File: config.mk
export PLATFORM = asap7
export DESIGN_NAME = ex_stage_flat
export DESIGN_NICKNAME = d
export VERILOG_FILES = /design/src/rtl/ex_stage_if.sv /design/src/rtl/ex_stage.sv /design/src/flat_wrapper.sv
export SDC_FILE = /design/constraint.sdc
export NUM_CORES = 1
export LEC_CHECK = 0
export ABC_AREA = 1
export BUFFER_PORTS_ARGS = -buffer_cell BUFx2_ASAP7_75t_R
export CORE_ASPECT_RATIO = 0.6
export CORE_MARGIN = 1
export CORE_UTILIZATION = 53
export CORNER = WC
export DETAILED_ROUTE_END_ITERATION = 12
export PLACE_DENSITY = 0.8
export SETUP_SLACK_MARGIN = 50.0
export SYNTH_ARGS = -nofsm -noshare
export SYNTH_HDL_FRONTEND = slang
export SYNTH_SLANG_ARGS = --single-unit
File: constraint.sdc
# times in ps, capacitances in fF
create_clock -name clk -period 730 [get_ports clk]
set_input_delay 109.5 -clock clk [delete_from_list [all_inputs] [get_ports clk]]
set_output_delay 109.5 -clock clk [all_outputs]
set_load 2 [all_outputs]
File: src/rtl/ex_stage_if.sv
// ID/EX -> EX -> EX/MEM signal bundle for the execute stage.
// Define EX_OVF_EN to add the registered signed-overflow flag (ovf).
interface ex_stage_if #(
    parameter int DW = 32,
    parameter int RW = 5
);
    logic          in_valid;
    logic          stall;
    logic          flush;
    logic [1:0]    wb_ctl;
    logic [2:0]    m_ctl;
    logic [3:0]    ex_ctl;
    logic [DW-1:0] npc;
    logic [DW-1:0] rdata1;
    logic [DW-1:0] rdata2;
    logic [DW-1:0] s_extend;
    logic [RW-1:0] instr_2016;
    logic [RW-1:0] instr_1511;

    logic          out_valid;
    logic [1:0]    wb_ctlout;
    logic [2:0]    m_ctlout;
    logic [DW-1:0] add_result;
    logic          zero;
    logic [DW-1:0] alu_result;
    logic [DW-1:0] rdata2out;
    logic [RW-1:0] muxout;
`ifdef EX_OVF_EN
    logic          ovf;
`endif

    // master drives the ID/EX side and observes EX/MEM
    modport master (
        output in_valid, stall, flush, wb_ctl, m_ctl, ex_ctl, npc, rdata1, rdata2,
               s_extend, instr_2016, instr_1511,
        input  out_valid, wb_ctlout, m_ctlout, add_result, zero, alu_result,
               rdata2out, muxout
`ifdef EX_OVF_EN
        , input ovf
`endif
    );

    modport slave (
        input  in_valid, stall, flush, wb_ctl, m_ctl, ex_ctl, npc, rdata1, rdata2,
               s_extend, instr_2016, instr_1511,
        output out_valid, wb_ctlout, m_ctlout, add_result, zero, alu_result,
               rdata2out, muxout
`ifdef EX_OVF_EN
        , output ovf
`endif
    );
endinterface

File: src/rtl/ex_stage.sv
// Execute stage: ALU control decode, operand select, ALU, branch-target add and
// destination select, latched into the EX/MEM register. Optional feature: EX_OVF_EN.
module ex_stage #(
    parameter int DW = 32,
    parameter int RW = 5
) (
    input  logic        clk,
    input  logic        rst,
    ex_stage_if.slave   bus
);
    localparam logic [5:0] F_ADD = 6'b100000;
    localparam logic [5:0] F_SUB = 6'b100010;
    localparam logic [5:0] F_AND = 6'b100100;
    localparam logic [5:0] F_OR  = 6'b100101;
    localparam logic [5:0] F_SLT = 6'b101010;

    typedef enum logic [2:0] {OP_ADD, OP_SUB, OP_AND, OP_OR, OP_SLT, OP_NONE} alu_op_e;

    typedef struct packed {
        logic          vld;
        logic [1:0]    wb;
        logic [2:0]    m;
        logic [DW-1:0] add_result;
        logic          zero;
        logic [DW-1:0] alu;
        logic [DW-1:0] rdata2;
        logic [RW-1:0] dst;
`ifdef EX_OVF_EN
        logic          ovf;
`endif
    } exmem_t;

    logic          regdst, alusrc;
    logic [1:0]    aluop;
    logic [DW-1:0] op_a, op_b, sum, diff, alu;
    alu_op_e       op;
    logic          keep;
    exmem_t        nxt, q;

    assign regdst = bus.ex_ctl[3];
    assign aluop  = bus.ex_ctl[2:1];
    assign alusrc = bus.ex_ctl[0];
    assign op_a   = bus.rdata1;
    assign op_b   = alusrc ? bus.s_extend : bus.rdata2;
    assign sum    = op_a + op_b;
    assign diff   = op_a - op_b;

    always_comb begin
        op = OP_NONE;
        unique case (aluop)
            2'b00: op = OP_ADD;
            2'b01: op = OP_SUB;
            2'b10: begin
                case (bus.s_extend[5:0])
                    F_ADD:   op = OP_ADD;
                    F_SUB:   op = OP_SUB;
                    F_AND:   op = OP_AND;
                    F_OR:    op = OP_OR;
                    F_SLT:   op = OP_SLT;
                    default: op = OP_NONE;
                endcase
            end
            default: op = OP_NONE;
        endcase
    end

    always_comb begin
        alu = '0;
        case (op)
            OP_ADD:  alu = sum;
            OP_SUB:  alu = diff;
            OP_AND:  alu = op_a & op_b;
            OP_OR:   alu = op_a | op_b;
            OP_SLT:  alu = {{(DW-1){1'b0}}, ($signed(op_a) < $signed(op_b))};
            default: alu = '0;
        endcase
    end

`ifdef EX_OVF_EN
    logic ovf_c;
    // signed overflow: result sign disagrees with operands that share (add) or oppose (sub) sign
    always_comb begin
        ovf_c = 1'b0;
        if (op == OP_ADD)
            ovf_c = (op_a[DW-1] == op_b[DW-1]) && (sum[DW-1] != op_a[DW-1]);
        else if (op == OP_SUB)
            ovf_c = (op_a[DW-1] != op_b[DW-1]) && (diff[DW-1] != op_a[DW-1]);
    end
`endif

    // a flushed or invalid slot carries no side-effecting control
    assign keep = bus.in_valid && !bus.flush;

    always_comb begin
        nxt            = '0;
        nxt.vld        = keep;
        nxt.wb         = keep ? bus.wb_ctl : 2'b00;
        nxt.m          = keep ? bus.m_ctl  : 3'b000;
        nxt.add_result = bus.npc + (bus.s_extend << 2);
        nxt.zero       = (alu == '0);
        nxt.alu        = alu;
        nxt.rdata2     = bus.rdata2;
        nxt.dst        = regdst ? bus.instr_1511 : bus.instr_2016;
`ifdef EX_OVF_EN
        if (keep && ovf_c) begin
            nxt.ovf   = 1'b1;
            nxt.wb[1] = 1'b0;
            nxt.m[0]  = 1'b0;
        end
`endif
    end

    // flush overrides stall; nxt already holds the bubble in that case
    always_ff @(posedge clk or negedge rst) begin
        if (!rst)
            q <= '0;
        else if (bus.flush || !bus.stall)
            q <= nxt;
    end

    assign bus.out_valid  = q.vld;
    assign bus.wb_ctlout  = q.wb;
    assign bus.m_ctlout   = q.m;
    assign bus.add_result = q.add_result;
    assign bus.zero       = q.zero;
    assign bus.alu_result = q.alu;
    assign bus.rdata2out  = q.rdata2;
    assign bus.muxout     = q.dst;
`ifdef EX_OVF_EN
    assign bus.ovf        = q.ovf;
`endif
endmodule

File: src/flat_wrapper.sv
// flat-port wrapper written by rule: the top's interface ports become plain ports
module ex_stage_flat 
#(
    parameter int DW = 32,
    parameter int RW = 5
)
  (clk, rst, bus_in_valid, bus_stall, bus_flush, bus_wb_ctl, bus_m_ctl, bus_ex_ctl, bus_npc, bus_rdata1, bus_rdata2, bus_s_extend, bus_instr_2016, bus_instr_1511, bus_out_valid, bus_wb_ctlout, bus_m_ctlout, bus_add_result, bus_zero, bus_alu_result, bus_rdata2out, bus_muxout);
  ex_stage_if #(.DW(DW), .RW(RW)) bus_i ();
  input  logic clk;
  input  logic rst;
  input wire logic [$bits(bus_i.in_valid)-1:0] bus_in_valid;
  input wire logic [$bits(bus_i.stall)-1:0] bus_stall;
  input wire logic [$bits(bus_i.flush)-1:0] bus_flush;
  input wire logic [$bits(bus_i.wb_ctl)-1:0] bus_wb_ctl;
  input wire logic [$bits(bus_i.m_ctl)-1:0] bus_m_ctl;
  input wire logic [$bits(bus_i.ex_ctl)-1:0] bus_ex_ctl;
  input wire logic [$bits(bus_i.npc)-1:0] bus_npc;
  input wire logic [$bits(bus_i.rdata1)-1:0] bus_rdata1;
  input wire logic [$bits(bus_i.rdata2)-1:0] bus_rdata2;
  input wire logic [$bits(bus_i.s_extend)-1:0] bus_s_extend;
  input wire logic [$bits(bus_i.instr_2016)-1:0] bus_instr_2016;
  input wire logic [$bits(bus_i.instr_1511)-1:0] bus_instr_1511;
  output wire logic [$bits(bus_i.out_valid)-1:0] bus_out_valid;
  output wire logic [$bits(bus_i.wb_ctlout)-1:0] bus_wb_ctlout;
  output wire logic [$bits(bus_i.m_ctlout)-1:0] bus_m_ctlout;
  output wire logic [$bits(bus_i.add_result)-1:0] bus_add_result;
  output wire logic [$bits(bus_i.zero)-1:0] bus_zero;
  output wire logic [$bits(bus_i.alu_result)-1:0] bus_alu_result;
  output wire logic [$bits(bus_i.rdata2out)-1:0] bus_rdata2out;
  output wire logic [$bits(bus_i.muxout)-1:0] bus_muxout;
  assign bus_i.in_valid = bus_in_valid;
  assign bus_i.stall = bus_stall;
  assign bus_i.flush = bus_flush;
  assign bus_i.wb_ctl = bus_wb_ctl;
  assign bus_i.m_ctl = bus_m_ctl;
  assign bus_i.ex_ctl = bus_ex_ctl;
  assign bus_i.npc = bus_npc;
  assign bus_i.rdata1 = bus_rdata1;
  assign bus_i.rdata2 = bus_rdata2;
  assign bus_i.s_extend = bus_s_extend;
  assign bus_i.instr_2016 = bus_instr_2016;
  assign bus_i.instr_1511 = bus_instr_1511;
  assign bus_out_valid = bus_i.out_valid;
  assign bus_wb_ctlout = bus_i.wb_ctlout;
  assign bus_m_ctlout = bus_i.m_ctlout;
  assign bus_add_result = bus_i.add_result;
  assign bus_zero = bus_i.zero;
  assign bus_alu_result = bus_i.alu_result;
  assign bus_rdata2out = bus_i.rdata2out;
  assign bus_muxout = bus_i.muxout;
  ex_stage #(.DW(DW), .RW(RW)) u_core (.clk(clk), .rst(rst), .bus(bus_i));
endmodule
# After elaboration in Yosys (flattened, before gate mapping)
# Cells that the tools add are included.
[word_totals]
n_memories = 0
inputBits = 152
rom_bits = 0
latchBits = 0
mem_bits_rw = 0
reg_bits = 108
[op_classes]
n_eq_ne = 11
n_mul = 0
reduce_logical = 7
n_bitwise = 2
addsub = 3
n_lt_le_gt_ge = 1
div_mod_pow = 0
muxes = 7
n_shift = 0
[ops]
columns = ["cell", "count"]
rows = [
  ["$pmux W32 S5", 1],
  ["$add A32 B32 Y32", 2],
  ["$and A32 B32 Y32", 1],
  ["$logic_not A32 Y1", 1],
  ["$lt A32 B32 Y1", 1],
  ["$mux W32", 1],
  ["$or A32 B32 Y32", 1],
  ["$sub A32 B32 Y32", 1],
  ["$eq A6 B6 Y1 const B", 5],
  ["$pmux W3 S5", 1],
  ["$pmux W3 S3", 1],
  ["$eq A3 B2 Y1 const B", 2],
  ["$mux W5", 1],
  ["$eq A3 B1 Y1 const B", 1],
  ["$eq A3 B3 Y1 const B", 1],
  ["$logic_not A3 Y1", 1],
  ["$mux W3", 1],
  ["$eq A2 B1 Y1 const B", 1],
  ["$eq A2 B2 Y1 const B", 1],
  ["$logic_not A1 Y1", 2],
  ["$logic_not A2 Y1", 1],
  ["$mux W2", 1],
  ["$logic_and A1 B1 Y1", 1],
  ["$logic_or A1 B1 Y1", 1],
]

# Depth between registers and ports, before layout
# Gate-level depths: netlist of the first run.
[logic_depth]
depth_word = 6
depth_mapped = 24
ltp_nobuf = 22

# Worst setup path before layout of the first run
# Ideal clock, no wire load.
[synth_path]
path_kind = "in2reg"
from = "in bus_ex_ctl[0]"
to = "reg u_core.q, in the netlist u_core.bus.zero"
required_time_ps = 693.6
t_arrival_ps = 735.3
path_slack_ps = -41.7
path_buffers = 1
stages = 21
cell_sequence = "BUFx6f NAND2x1 OAI21x1 NAND2x1 NAND2x2 INVx2 NOR2x1 NAND2x1 NOR2x1 AND2x2 OAI21x1 NAND2x1 AO221x1 FAx1 INVx1 AO32x1 AOI21x1 NAND2x1 NOR2x1 NAND2x1 OAI21x1"
[synth_between]
elab_chain_len = 4
word_cells_on_any_way = 8
classes_between = "2 x add/sub; 1 x order compare; 2 x mux; 2 x bitwise; 1 x reduce/logical"
[synth_rtl]
columns = ["element", "line", "rtl"]
rows = [
  ["start: declaration", "flat_wrapper.sv:16", "input wire logic [$bits(bus_i.ex_ctl)-1:0] bus_ex_ctl;"],
  ["$mux W32 (*)", "ex_stage.sv:44", "assign op_b = alusrc ? bus.s_extend : bus.rdata2;"],
  ["$sub A32 B32 Y32 (tied with other cells)", "ex_stage.sv:46", "assign diff = op_a - op_b;"],
  ["$pmux W32 S5 (*)", "ex_stage.sv:69", "case (op)"],
  ["$logic_not A32 Y1 (*)", "ex_stage.sv:100", "nxt.zero = (alu == '0);"],
  ["end signal: assignment", "ex_stage.sv:118", "q <= nxt;"],
  ["end: declaration", "ex_stage.sv:38", "exmem_t nxt, q;"],
]
# Every way passes the cells marked *; elsewhere a longest branch is shown, timed or not.
# A chain may end at the register's enable or synchronous reset.

# Worst setup path in the final report of the first run
# Same ends and word-level chain as after synthesis.

==> flow_summary_export.csv, run 1 <==
group,metric,value,unit
status,status,"complete, no violations",
timing,final-setup-viol-count,0,
worst_setup_path,crit_top_cell,"NAND2x1",
routing,vias_per_cell,7.05,
routing,first_iter_violations,340,
worst_setup_path,cp_num_buf_inv,7,
clocking,numCtsBuffers,9,
die,fp.dieH,17.4,µm
placement,place_hpwl,5410,µm
worst_setup_path,cp-end-kind,"flop",
logic_synthesis,syn_area,208,µm²
timing,final.period_utilization,94.5,%
logic_synthesis,yosysTopAreaCell,"DFFASRHQNx1",
pwr,irDropWorstVdd,0.00148,V
logic_synthesis,synthFlopType,"DFFASRHQNx1",
logic_synthesis,async_flop_share,100,%
worst_setup_path,cp_slowest_stage_delay,45,ps
timing,fmax,1450,MHz
cells_and_area,num-fill-cells,2016,
worst_setup_path,worstPathCellList,"BUFx12f, BUFx12f, BUFx12f, NOR2x2, INVx2, NAND2x2, INVx3, FAx1, INVx1, OAI21x1, AOI21x1, OAI21x1, INVx1, OAI21x1, NAND2x1, AND2x2, AOI21x1, NAND2x1, NAND2x1, NOR2x1, NAND2x1, NOR2x1, NAND2x1, OAI21x1",
worst_setup_path,critPathRequiredTime,809,ps
logic_synthesis,synth_top_cells_by_area,"DFFASRHQNx1 (20%), NAND2x1 (10%), NOR2x1 (9.1%), OAI21x1 (8.5%), AOI21x1 (8.3%)",
placement,dpl-instance-area,262,µm²
clocking,cts_root_buffer,"BUFx8",
die,rows,56,
worst_setup_path,r2r_setup_slack,516,ps
worst_setup_path,crit_family,"simple AND/OR/NAND/NOR gates",
worst_setup_path,cp-start-kind,"input pin",
global_routing,grt-ovfl-total,0,
placement,port_buffers,259,
logic_synthesis,synth.top_cells.by_count,"INVx1 (350), NAND2x1 (237), NOR2x1 (216)",
cells_and_area,drive_gt1_share,40.4,%
cells_and_area,fin_nets,2810,
timing,worst_pin_slew,246,ps
logic_synthesis,synth.ff_latch_count,108,
timing,min_period,690,ps
placement,place_congestion,0.686,
routing,post-route-drc-count,0,
clocking,clkTransAtPathRegs,35,ps
timing,tns,0,ps
logic_synthesis,yosys_warnings,1,
timing,hold_violations,0,
cells_and_area,antenna_cells,0,
routing,drt-m2-wl,2180,µm
timing,rsz0062_at_grt,"true",
routing,via_count,19700,
timing,relSlewSlack,23.0,%
worst_setup_path,crit_type,"input pin to flop",
clocking,cts_tree,"built",
die,core,386,µm²
routing,wl_per_cell,2.25,µm
logic_synthesis,yosysUniqueCellTypes,41,
logic_synthesis,postSynthCellCount,1910,
clocking,clk_latency,89,ps
worst_setup_path,slowest_stage,"OAI21x1",
global_routing,grt_usage,15.8,%
routing,m4_length,1130,µm
global_routing,grt_first_pass_wirelength,9510,µm
worst_hold_path,holdCritPathClass,"input pin to asynchronous set/reset pin",
logic_synthesis,synth.top_cell.area_share,19.7,%
worst_setup_path,cp_data_arrival_time,768,ps
logic_synthesis,synth_seq_area_share,19.7,%
worst_setup_path,crit_path_max_fanout,8,
timing,skew,0,ps
clocking,htreeDepth,3,
die,pin_count,260,
global_routing,grt_start_max_net_pins,73,
routing,wl,6300,µm
logic_synthesis,avgSynthCellArea,0.109,µm²
worst_setup_path,reg2regPathDepth,3,
die,initial_utilization,53.9,%
cells_and_area,finalInstanceArea,269,µm²
pwr,powerDensity,2370,mW/mm²
routing,first_pass_iters,4,
cells_and_area,area_growth,29.1,%
worst_setup_path,rr_startpoint,"u_core.bus.add_result[7]",
timing,setup_ws,40.3,ps
placement,pre_cts_ws,-104,ps
die,die_x,27.6,µm
pwr,power_leakage,2810,nW
routing,routed-wl-m3,2790,µm
clocking,cts.path.max_buffers,2,
clocking,clock-sinks,108,
timing,finalMaxSlewViolations,0,
die,die_area,479,µm²
global_routing,grt_pass1_vias,17600,
routing,ant_nets,0,
logic_synthesis,yosysMostFrequentCell,"INVx1",
flow_run,drv_cap,0,
worst_setup_path,reg2reg_to,"u_core.bus.add_result[7]",
## kinds of logic after synthesis
kind of cell | after synthesis | share of synthesized area [%]
buffers and inverters | 426 | 10.8
adder cells (fa/ha/maj) | 31 | 2.13
XOR/XNOR | 80 | 6.16
AO/OA/AOI/OAI | 527 | 27.4
other | 1 | 0.0210
flip-flops | 108 | 19.7
AND/OR/NAND/NOR | 737 | 33.8
## placed cells by master (no fill, tap or decap), types with 4 or more instances in the layout
master | netlist | layout
AND2x2 | 100 | 100
AND3x1 | 65 | 65
AO21x1 | 158 | 158
AO32x1 | 6 | 6
AOI21x1 | 149 | 149
BUFx12f | 7 | 5
BUFx2 | 47 | 623
BUFx3 | 4 | 35
BUFx5 | 1 | 4
BUFx6f | 4 | 20
BUFx8 | 0 | 9
DFFASRHQNx1 | 108 | 108
FAx1 | 5 | 5
INVx1 | 350 | 343
INVx2 | 12 | 16
MAJx2 | 26 | 26
NAND2x1 | 237 | 223
NAND2x2 | 33 | 47
NAND3x1 | 27 | 27
NOR2x1 | 216 | 207
NOR2x2 | 21 | 30
NOR3x1 | 10 | 9
OA211x2 | 8 | 8
OA21x2 | 37 | 37
OA22x2 | 5 | 5
OAI21x1 | 151 | 151
OR2x2 | 14 | 14
OR3x1 | 10 | 10
TIEHIx1 | 1 | 108
XNOR2x2 | 9 | 9
XOR2x2 | 71 | 71
## power breakdown
part	total (mW)	internal, mW	switching, mW	leakage [nW]
clock	0.103	0.0404	0.0621	48.3
sequential	0.139	0.133	0.00567	250
combinational	0.395	0.174	0.218	2510
total	0.637	0.348	0.286	2810
## flip-flops by register name, summed over array words and instances (netlist names)
signal,count
u_core.bus.add_result,32
u_core.bus.zero,1
u_core.bus.wb_ctlout,2
u_core.bus.rdata2out,32
u_core.bus.alu_result,32
u_core.bus.m_ctlout,3
u_core.bus.out_valid,1
u_core.bus.muxout,5
## layout make-up
| cell class | instances | area (µm²) | area share [%] |
|---|---|---|---|
| inverter | 363 | 16.3 | 6.06 |
| sequential | 108 | 40.9 | 15.2 |
| tie | 108 | 4.72 | 1.76 |
| timing repair buffer | 688 | 53.3 | 19.8 |
| clock buffer | 9 | 1.57 | 0.586 |
| tap | 141 | 4.11 | 1.53 |
| multi-input combinational | 1375 | 146 | 54.4 |
| clock inverter | 7 | 1.57 | 0.586 |
## stage by stage
| step | hold WS [ps] | std cells | util, % | total power [mW] |
|---|---|---|---|---|
| final | 38.3 | 2799 | 69.6 | 0.637 |
| after floorplan | 79.7 | 2017 | - | 0.405 |
| after global placement | 84.1 | 2760 | 67.8 | 0.520 |
| after CTS | 41.0 | 2791 | 69.2 | 0.631 |
| after detailed placement | 84.4 | 2760 | 67.8 | 0.526 |
| after global routing | 37.4 | 2799 | 69.6 | 0.658 |
## per-layer routing
metal  vias to the layer above  global-route usage [%]  share of wire [%]
M4                         217                    6.51                 18
M6                           0                       0              0.048
M7                           -                       0                  0
M3                        1744                    29.4                 44
M1                        7387                       -                  -
M2                       10400                    38.3                 35
M5                           4                    3.21                3.2
## repair_timing
action                                  CTS  global route
endpoints found under the hold margin     0             0
hold buffers                              0             0
setup buffers                            14             8
gates cloned                              1             0
endpoints found under the setup margin   12             8
resized for setup                        25            22
pin swaps                                35            47
## worst max path at each step
stage / start / to / slack (ps) / cells after the start
after floorplan: bus_ex_ctl[0] / u_core.bus.zero / -30 / 22
after global placement: bus_ex_ctl[0] / u_core.bus.zero / -100 / 24
after detailed placement: bus_ex_ctl[0] / u_core.bus.zero / -104 / 24
after CTS: bus_ex_ctl[0] / u_core.bus.zero / 37 / 22
after global routing: bus_ex_ctl[0] / u_core.bus.zero / 23 / 21
final: bus_ex_ctl[0] / u_core.bus.zero / 40 / 24
Note: power is estimated with default switching activity, not from simulation.
==> run 2, diff against run 1 <==
--- a/config.mk
+++ b/config.mk
@@ -5,14 +5,13 @@
 export SDC_FILE = /design/constraint.sdc
 export NUM_CORES = 1
 export LEC_CHECK = 0
-export ABC_AREA = 1
 export BUFFER_PORTS_ARGS = -buffer_cell BUFx2_ASAP7_75t_R
 export CORE_ASPECT_RATIO = 0.6
 export CORE_MARGIN = 1
 export CORE_UTILIZATION = 53
 export CORNER = WC
 export DETAILED_ROUTE_END_ITERATION = 12
-export PLACE_DENSITY = 0.8
+export PLACE_DENSITY = 0.81
 export SETUP_SLACK_MARGIN = 50.0
 export SYNTH_ARGS = -nofsm -noshare
 export SYNTH_HDL_FRONTEND = slang
==> flow_summary_export.csv, run 2 <==
group,metric,value,unit
status,violations,"setup timing",
placement,pre_cts_ws,-432,ps
worst_setup_path,cp_data_arrival_time,1096,ps
logic_synthesis,yosys_warnings,1,
logic_synthesis,async_flop_share,100,%
placement,port_buffers,259,
cells_and_area,final_cell_mix,"BUFx2 (603), INVx1 (171), AO21x1 (148), AND2x2 (146)",
logic_synthesis,synth_comb_area_leader,"compound AO/OA/AOI/OAI gates",
worst_setup_path,reg2regPathDepth,3,
logic_synthesis,yosys.area_share.adder,8.12,%
pwr,power_leakage,2580,nW
placement,place_hpwl,4620,µm
flow_run,drv_cap,0,
logic_synthesis,synth.top_cells.by_count,"INVx1 (173), AND2x2 (153), AO21x1 (151)",
cells_and_area,drive_gt1_share,58.0,%
clocking,numCtsBuffers,9,
die,fp.dieH,16.3,µm
worst_setup_path,crit_type,"input pin to flop",
worst_setup_path,critPathRequiredTime,783,ps
worst_setup_path,rr_startpoint,"u_core.bus.add_result[12]",
clocking,cts.path.max_buffers,2,
pwr,irDropWorstVdd,0.00100,V
global_routing,grt_first_pass_wirelength,8290,µm
worst_setup_path,cp-end-kind,"flop",
worst_setup_path,reg2reg_to,"u_core.bus.add_result[12]",
die,die_x,25.8,µm
cells_and_area,post-route-util,71.9,%
routing,ant_nets,0,
die,core,334,µm²
timing,hold_violations,0,
cells_and_area,area_growth,32.9,%
status,status,"complete, but fails checks",
timing,tns,-1041,ps
global_routing,grt_start_max_net_pins,63,
worst_setup_path,crit_path_max_fanout,5,
clocking,cts_tree,"built",
timing,final-setup-viol-count,13,
die,pin_count,260,
routing,via_count,17700,
timing,fmax,959,MHz
global_routing,grt-ovfl-total,0,
timing,relSlewSlack,22.7,%
worst_setup_path,crit_top_cell,"OA211x2",
routing,m4_length,1210,µm
timing,setup_ws,-313,ps
placement,numPlacedInstances,2261,
logic_synthesis,synth.ff_latch_count,108,
cells_and_area,antenna_cells,0,
logic_synthesis,syn_area,181,µm²
cells_and_area,finalNonFillerCells,2312,
worst_hold_path,holdCritPathClass,"input pin to asynchronous set/reset pin",
global_routing,grt_pass1_vias,15800,
clocking,htreeDepth,3,
timing,rsz0062_at_grt,"true",
clocking,clock-sinks,108,
timing,min_period,1043,ps
global_routing,grt_usage,15.6,%
logic_synthesis,yosysUniqueCellTypes,51,
logic_synthesis,synth.top_cell.area_share,22.7,%
logic_synthesis,synth_seq_area_share,22.7,%
cells_and_area,multi_input_area,127,µm²
routing,post-route-drc-count,0,
worst_setup_path,slowest_stage,"AND5x1",
die,rows,52,
logic_synthesis,synthXorXnorAreaFrac,11.4,%
logic_synthesis,postSynthCellCount,1473,
cells_and_area,num-fill-cells,1647,
pwr,powerDensity,2560,mW/mm²
worst_setup_path,r2r_setup_slack,516,ps
timing,finalMaxSlewViolations,0,
cells_and_area,layout_commonest_cell,"BUFx2",
routing,vias_per_cell,7.64,
logic_synthesis,synth_compound_area_share,27.5,%
clocking,clk_latency,84,ps
routing,wl_per_cell,2.41,µm
clocking,cts_root_buffer,"BUFx8",
cells_and_area,regArea,40.9,µm²
routing,drt-m2-wl,1840,µm
routing,wl,5580,µm
die,die_area,421,µm²
placement,place_congestion,0.627,
routing,first_pass_iters,6,
logic_synthesis,synthFlopType,"DFFASRHQNx1",
clocking,clkTransAtPathRegs,32,ps
logic_synthesis,avgSynthCellArea,0.123,µm²
timing,final.period_utilization,143,%
timing,worst_pin_slew,247,ps
die,initial_utilization,54.1,%
logic_synthesis,yosysTopAreaCell,"DFFASRHQNx1",
cells_and_area,fin_nets,2362,
timing,skew,0,ps
routing,first_iter_violations,337,
clocking,postCtsHoldBufs,0,
logic_synthesis,yosysMostFrequentCell,"INVx1",
routing,routed-wl-m3,2310,µm
logic_synthesis,yosys.area_share.simple,22.5,%
worst_setup_path,cp-start-kind,"input pin",
logic_synthesis,synth_top_cells_by_area,"DFFASRHQNx1 (23%), MAJx2 (7.6%), AND2x2 (7.4%), AO21x1 (7.3%), XNOR2x2 (7.2%)",
worst_setup_path,cp_slowest_stage_delay,62,ps
-- run 2: layout make-up --
cell class | instances | area share [%]
well taps | 104 | 1.26
repair buffers | 690 | 22.9
inverters | 175 | 3.24
multi-input cells | 1112 | 52.7
repair inverters | 1 | 0.0365
clock buffers | 10 | 0.687
clock inverters | 4 | 0.140
tie cells | 108 | 1.97
flip-flops and latches | 108 | 17.1
-- run 2: cell families after synthesis --
kind of cell,count (synthesis)
AND/OR/NAND/NOR,446
AO/OA/AOI/OAI,429
buffers and inverters,252
XOR/XNOR,128
other,1
adder cells (fa/ha/maj),109
flip-flops,108
-- run 2: timing repair --
action | in CTS | in global routing
setup endpoints to repair | 27 | 25
gates resized for setup | 72 | 27
setup buffers | 26 | 9
pin swaps | 45 | 39
cloned | 1 | 1
-- run 2: worst max-delay path by stage --
stage                             start         endpoint  slack (ps)  cells after the start
after floorplan           bus_ex_ctl[0]  u_core.bus.zero        -411                     26
after global placement    bus_ex_ctl[0]  u_core.bus.zero        -420                     26
after detailed placement  bus_ex_ctl[0]  u_core.bus.zero        -432                     26
after CTS                 bus_ex_ctl[0]  u_core.bus.zero        -295                     25
after global routing      bus_ex_ctl[0]  u_core.bus.zero        -322                     25
final                     bus_ex_ctl[0]  u_core.bus.zero        -313                     25
-- run 2: stage by stage --
| stage | cell area [µm²] | hold WS (ps) | power [mW] |
|---|---|---|---|
| finish | 240 | 34.5 | 0.615 |
| global route | 240 | 34.8 | 0.634 |
| CTS | 238 | 39.7 | 0.607 |
| detailed placement | 231 | 84.1 | 0.515 |
| global placement | 231 | 83.2 | 0.510 |
| floorplan | 186 | 79.0 | 0.394 |
-- run 2: per-layer routing --
layer | up-vias | share of wire, % | global-route usage, %
M4 | 205 | 22 | 8.07
M7 | - | 0 | 0
M1 | 6461 | - | -
M3 | 1731 | 41 | 27.1
M2 | 9258 | 33 | 38.3
M5 | 2 | 3.9 | 3.55
M6 | 0 | 0.036 | 0
-- run 2: critical path, delay by kind of cell --
kind,cells,cell delay [ps]
buffers and inverters,3,75
AO/OA/AOI/OAI,10,393
AND/OR/NAND/NOR,8,359
XOR/XNOR,1,52
adder cells (fa/ha/maj),3,102
-- run 2: report_power, final --
part           switching (mW)  internal (mW)
sequential            0.00671          0.138
combinational           0.180          0.203
clock                  0.0477         0.0361
==> run 3, diff against run 2 <==
--- a/config.mk
+++ b/config.mk
@@ -12,7 +12,9 @@
 export CORNER = WC
 export DETAILED_ROUTE_END_ITERATION = 12
 export PLACE_DENSITY = 0.81
+export RECOVER_POWER = 25
 export SETUP_SLACK_MARGIN = 50.0
 export SYNTH_ARGS = -nofsm -noshare
 export SYNTH_HDL_FRONTEND = slang
 export SYNTH_SLANG_ARGS = --single-unit
+export TNS_END_PERCENT = 5
==> flow_summary_export.csv, run 3 (synthesis gave the netlist of run 2 again) <==
group,metric,value,unit
clocking,cts.path.max_buffers,2,
cells_and_area,area_growth,31.4,%
global_routing,grt_usage,15.4,%
pwr,powerDensity,2590,mW/mm²
worst_setup_path,cp_slowest_stage_delay,58,ps
worst_setup_path,slowest_stage,"AND5x1",
routing,wl,5490,µm
die,fp.dieH,16.3,µm
cells_and_area,post-route-util,71.1,%
worst_setup_path,cp_num_buf_inv,3,
worst_setup_path,crit_type,"input pin to flop",
die,die_area,421,µm²
pwr,power.share.clock,15.0,%
die,pin_count,260,
clocking,htreeDepth,3,
worst_setup_path,critPathRequiredTime,784,ps
cells_and_area,final_cell_mix,"BUFx2 (604), INVx1 (172), AND2x2 (151), AO21x1 (150)",
routing,via_count,17500,
routing,first_iter_violations,360,
cells_and_area,finalNonFillerCells,2301,
worst_setup_path,cp-start-kind,"input pin",
timing,worst_pin_slew,439,ps
pwr,power_leakage,2520,nW
pwr,internal-power,0.373,mW
global_routing,grt_first_pass_wirelength,8220,µm
clocking,clkTransAtPathRegs,32,ps
die,initial_utilization,54.1,%
routing,vias_per_cell,7.62,
timing,fmax,969,MHz
worst_setup_path,crit_family,"compound AO/OA/AOI/OAI gates",
status,violations,"slew limit, setup timing",
routing,first_pass_iters,4,
placement,pre_cts_ws,-433,ps
cells_and_area,fin_nets,2349,
timing,relSlewSlack,-37.1,%
cells_and_area,drive_gt1_share,57.4,%
clocking,numCtsBuffers,9,
placement,place_hpwl,4670,µm
pwr,seqPwrFrac,23.6,%
clocking,clock-sinks,108,
timing,finalMaxSlewViolations,111,
cells_and_area,layout_commonest_cell,"BUFx2",
placement,numPlacedInstances,2279,
pwr,power_frac_comb,61.4,%
global_routing,grt-ovfl-total,0,
clocking,postCtsHoldBufs,0,
die,die_x,25.8,µm
placement,port_buffers,259,
worst_setup_path,cp-end-kind,"flop",
flow_run,drv_cap,0,
pwr,p_switching,0.239,mW
worst_setup_path,cp_data_arrival_time,1086,ps
cells_and_area,antenna_cells,0,
clocking,clk_latency,87,ps
clocking,cts_tree,"built",
worst_setup_path,crit_path_max_fanout,6,
pwr,power.total,0.615,mW
routing,ant_nets,0,
die,rows,52,
pwr,p_sw_share,38.9,%
timing,rsz0062_at_grt,"true",
timing,hold_violations,0,
timing,min_period,1032,ps
global_routing,grt_pass1_vias,15700,
routing,wl_per_cell,2.39,µm
worst_setup_path,crit_top_cell,"OA211x2",
timing,finalHoldWorstSlack,47.6,ps
pwr,irDropWorstVdd,0.00120,V
timing,final.period_utilization,141,%
worst_hold_path,holdCritPathClass,"input pin to flop",
die,core,334,µm²
timing,final-setup-viol-count,12,
placement,place_congestion,0.629,
routing,post-route-drc-count,0,
timing,setup_ws,-302,ps
status,status,"complete, but fails checks",
clocking,cts_root_buffer,"BUFx8",
global_routing,grt_start_max_net_pins,63,
timing,skew,0,ps
run 3: cell types whose count changed in the layout (fill, tap and decap cells not counted), moves of 2 or more:
cell     delta
BUFx3       -5
AO22x2      -2
AO22x1      +2
BUFx5       -2
BUFx12f     -9
AND2x4      -5
AO21x2      -2
AND2x2      +5
AO21x1      +2
run 3: through the flow:
step                      setup TNS (ps)  area, µm²
after floorplan                     -967        186
after global placement             -3360        233
after detailed placement           -3560        233
after CTS                           -735        237
after global routing                -982        237
final                               -835        237
run 3: layer usage:
layer	GRT usage [%]	vias to the layer above	wire [µm]
M7	0	-	0
M6	0	0	1
M5	3.67	4	229
M4	8.68	218	1170
M3	26.5	1650	2230
M2	37.5	9227	1860
M1	-	6436	-
run 3: power groups by stage:
stage / Clock (mW) / Combinational [mW] / Sequential, mW
after floorplan: 0 / 0.247 / 0.147
after global placement: 0 / 0.365 / 0.147
after detailed placement: 0 / 0.369 / 0.148
after CTS: 0.0927 / 0.374 / 0.145
after global routing: 0.0966 / 0.392 / 0.146
final: 0.0921 / 0.378 / 0.145
run 3: repair_timing:
action | 4_1_cts | 5_1_grt
setup endpoints to repair | 27 | 26
gates cloned | 0 | 0
setup buffers | 6 | 0
resized for setup | 39 | 4
pin swaps | 26 | 15
run 3: cell type report:
class | instances | area (µm²)
fill | 1722 | 96.3
timing repair buffer | 678 | 52.3
multi-input combinational | 1112 | 126
clock inverter | 7 | 0.919
sequential | 108 | 40.9
tap | 104 | 3.03
inverter | 175 | 7.74
clock buffer | 9 | 1.57
tie | 108 | 4.72
run 3: final timing paths:
check                      cells after the start  slack, ps                      from                        end
hold / removal                                 2         48              bus_m_ctl[1]     u_core.bus.m_ctlout[1]
hold reg to reg                                1         83  u_core.bus.alu_result[0]   u_core.bus.alu_result[0]
min in group asynchronous                      1         92                       rst   u_core.bus.alu_result[6]
setup / recovery                              25       -302             bus_ex_ctl[0]            u_core.bus.zero
setup reg to reg                               3        518  u_core.bus.rdata2out[29]   u_core.bus.rdata2out[29]
max in group asynchronous                      2        311                       rst  u_core.bus.add_result[21]
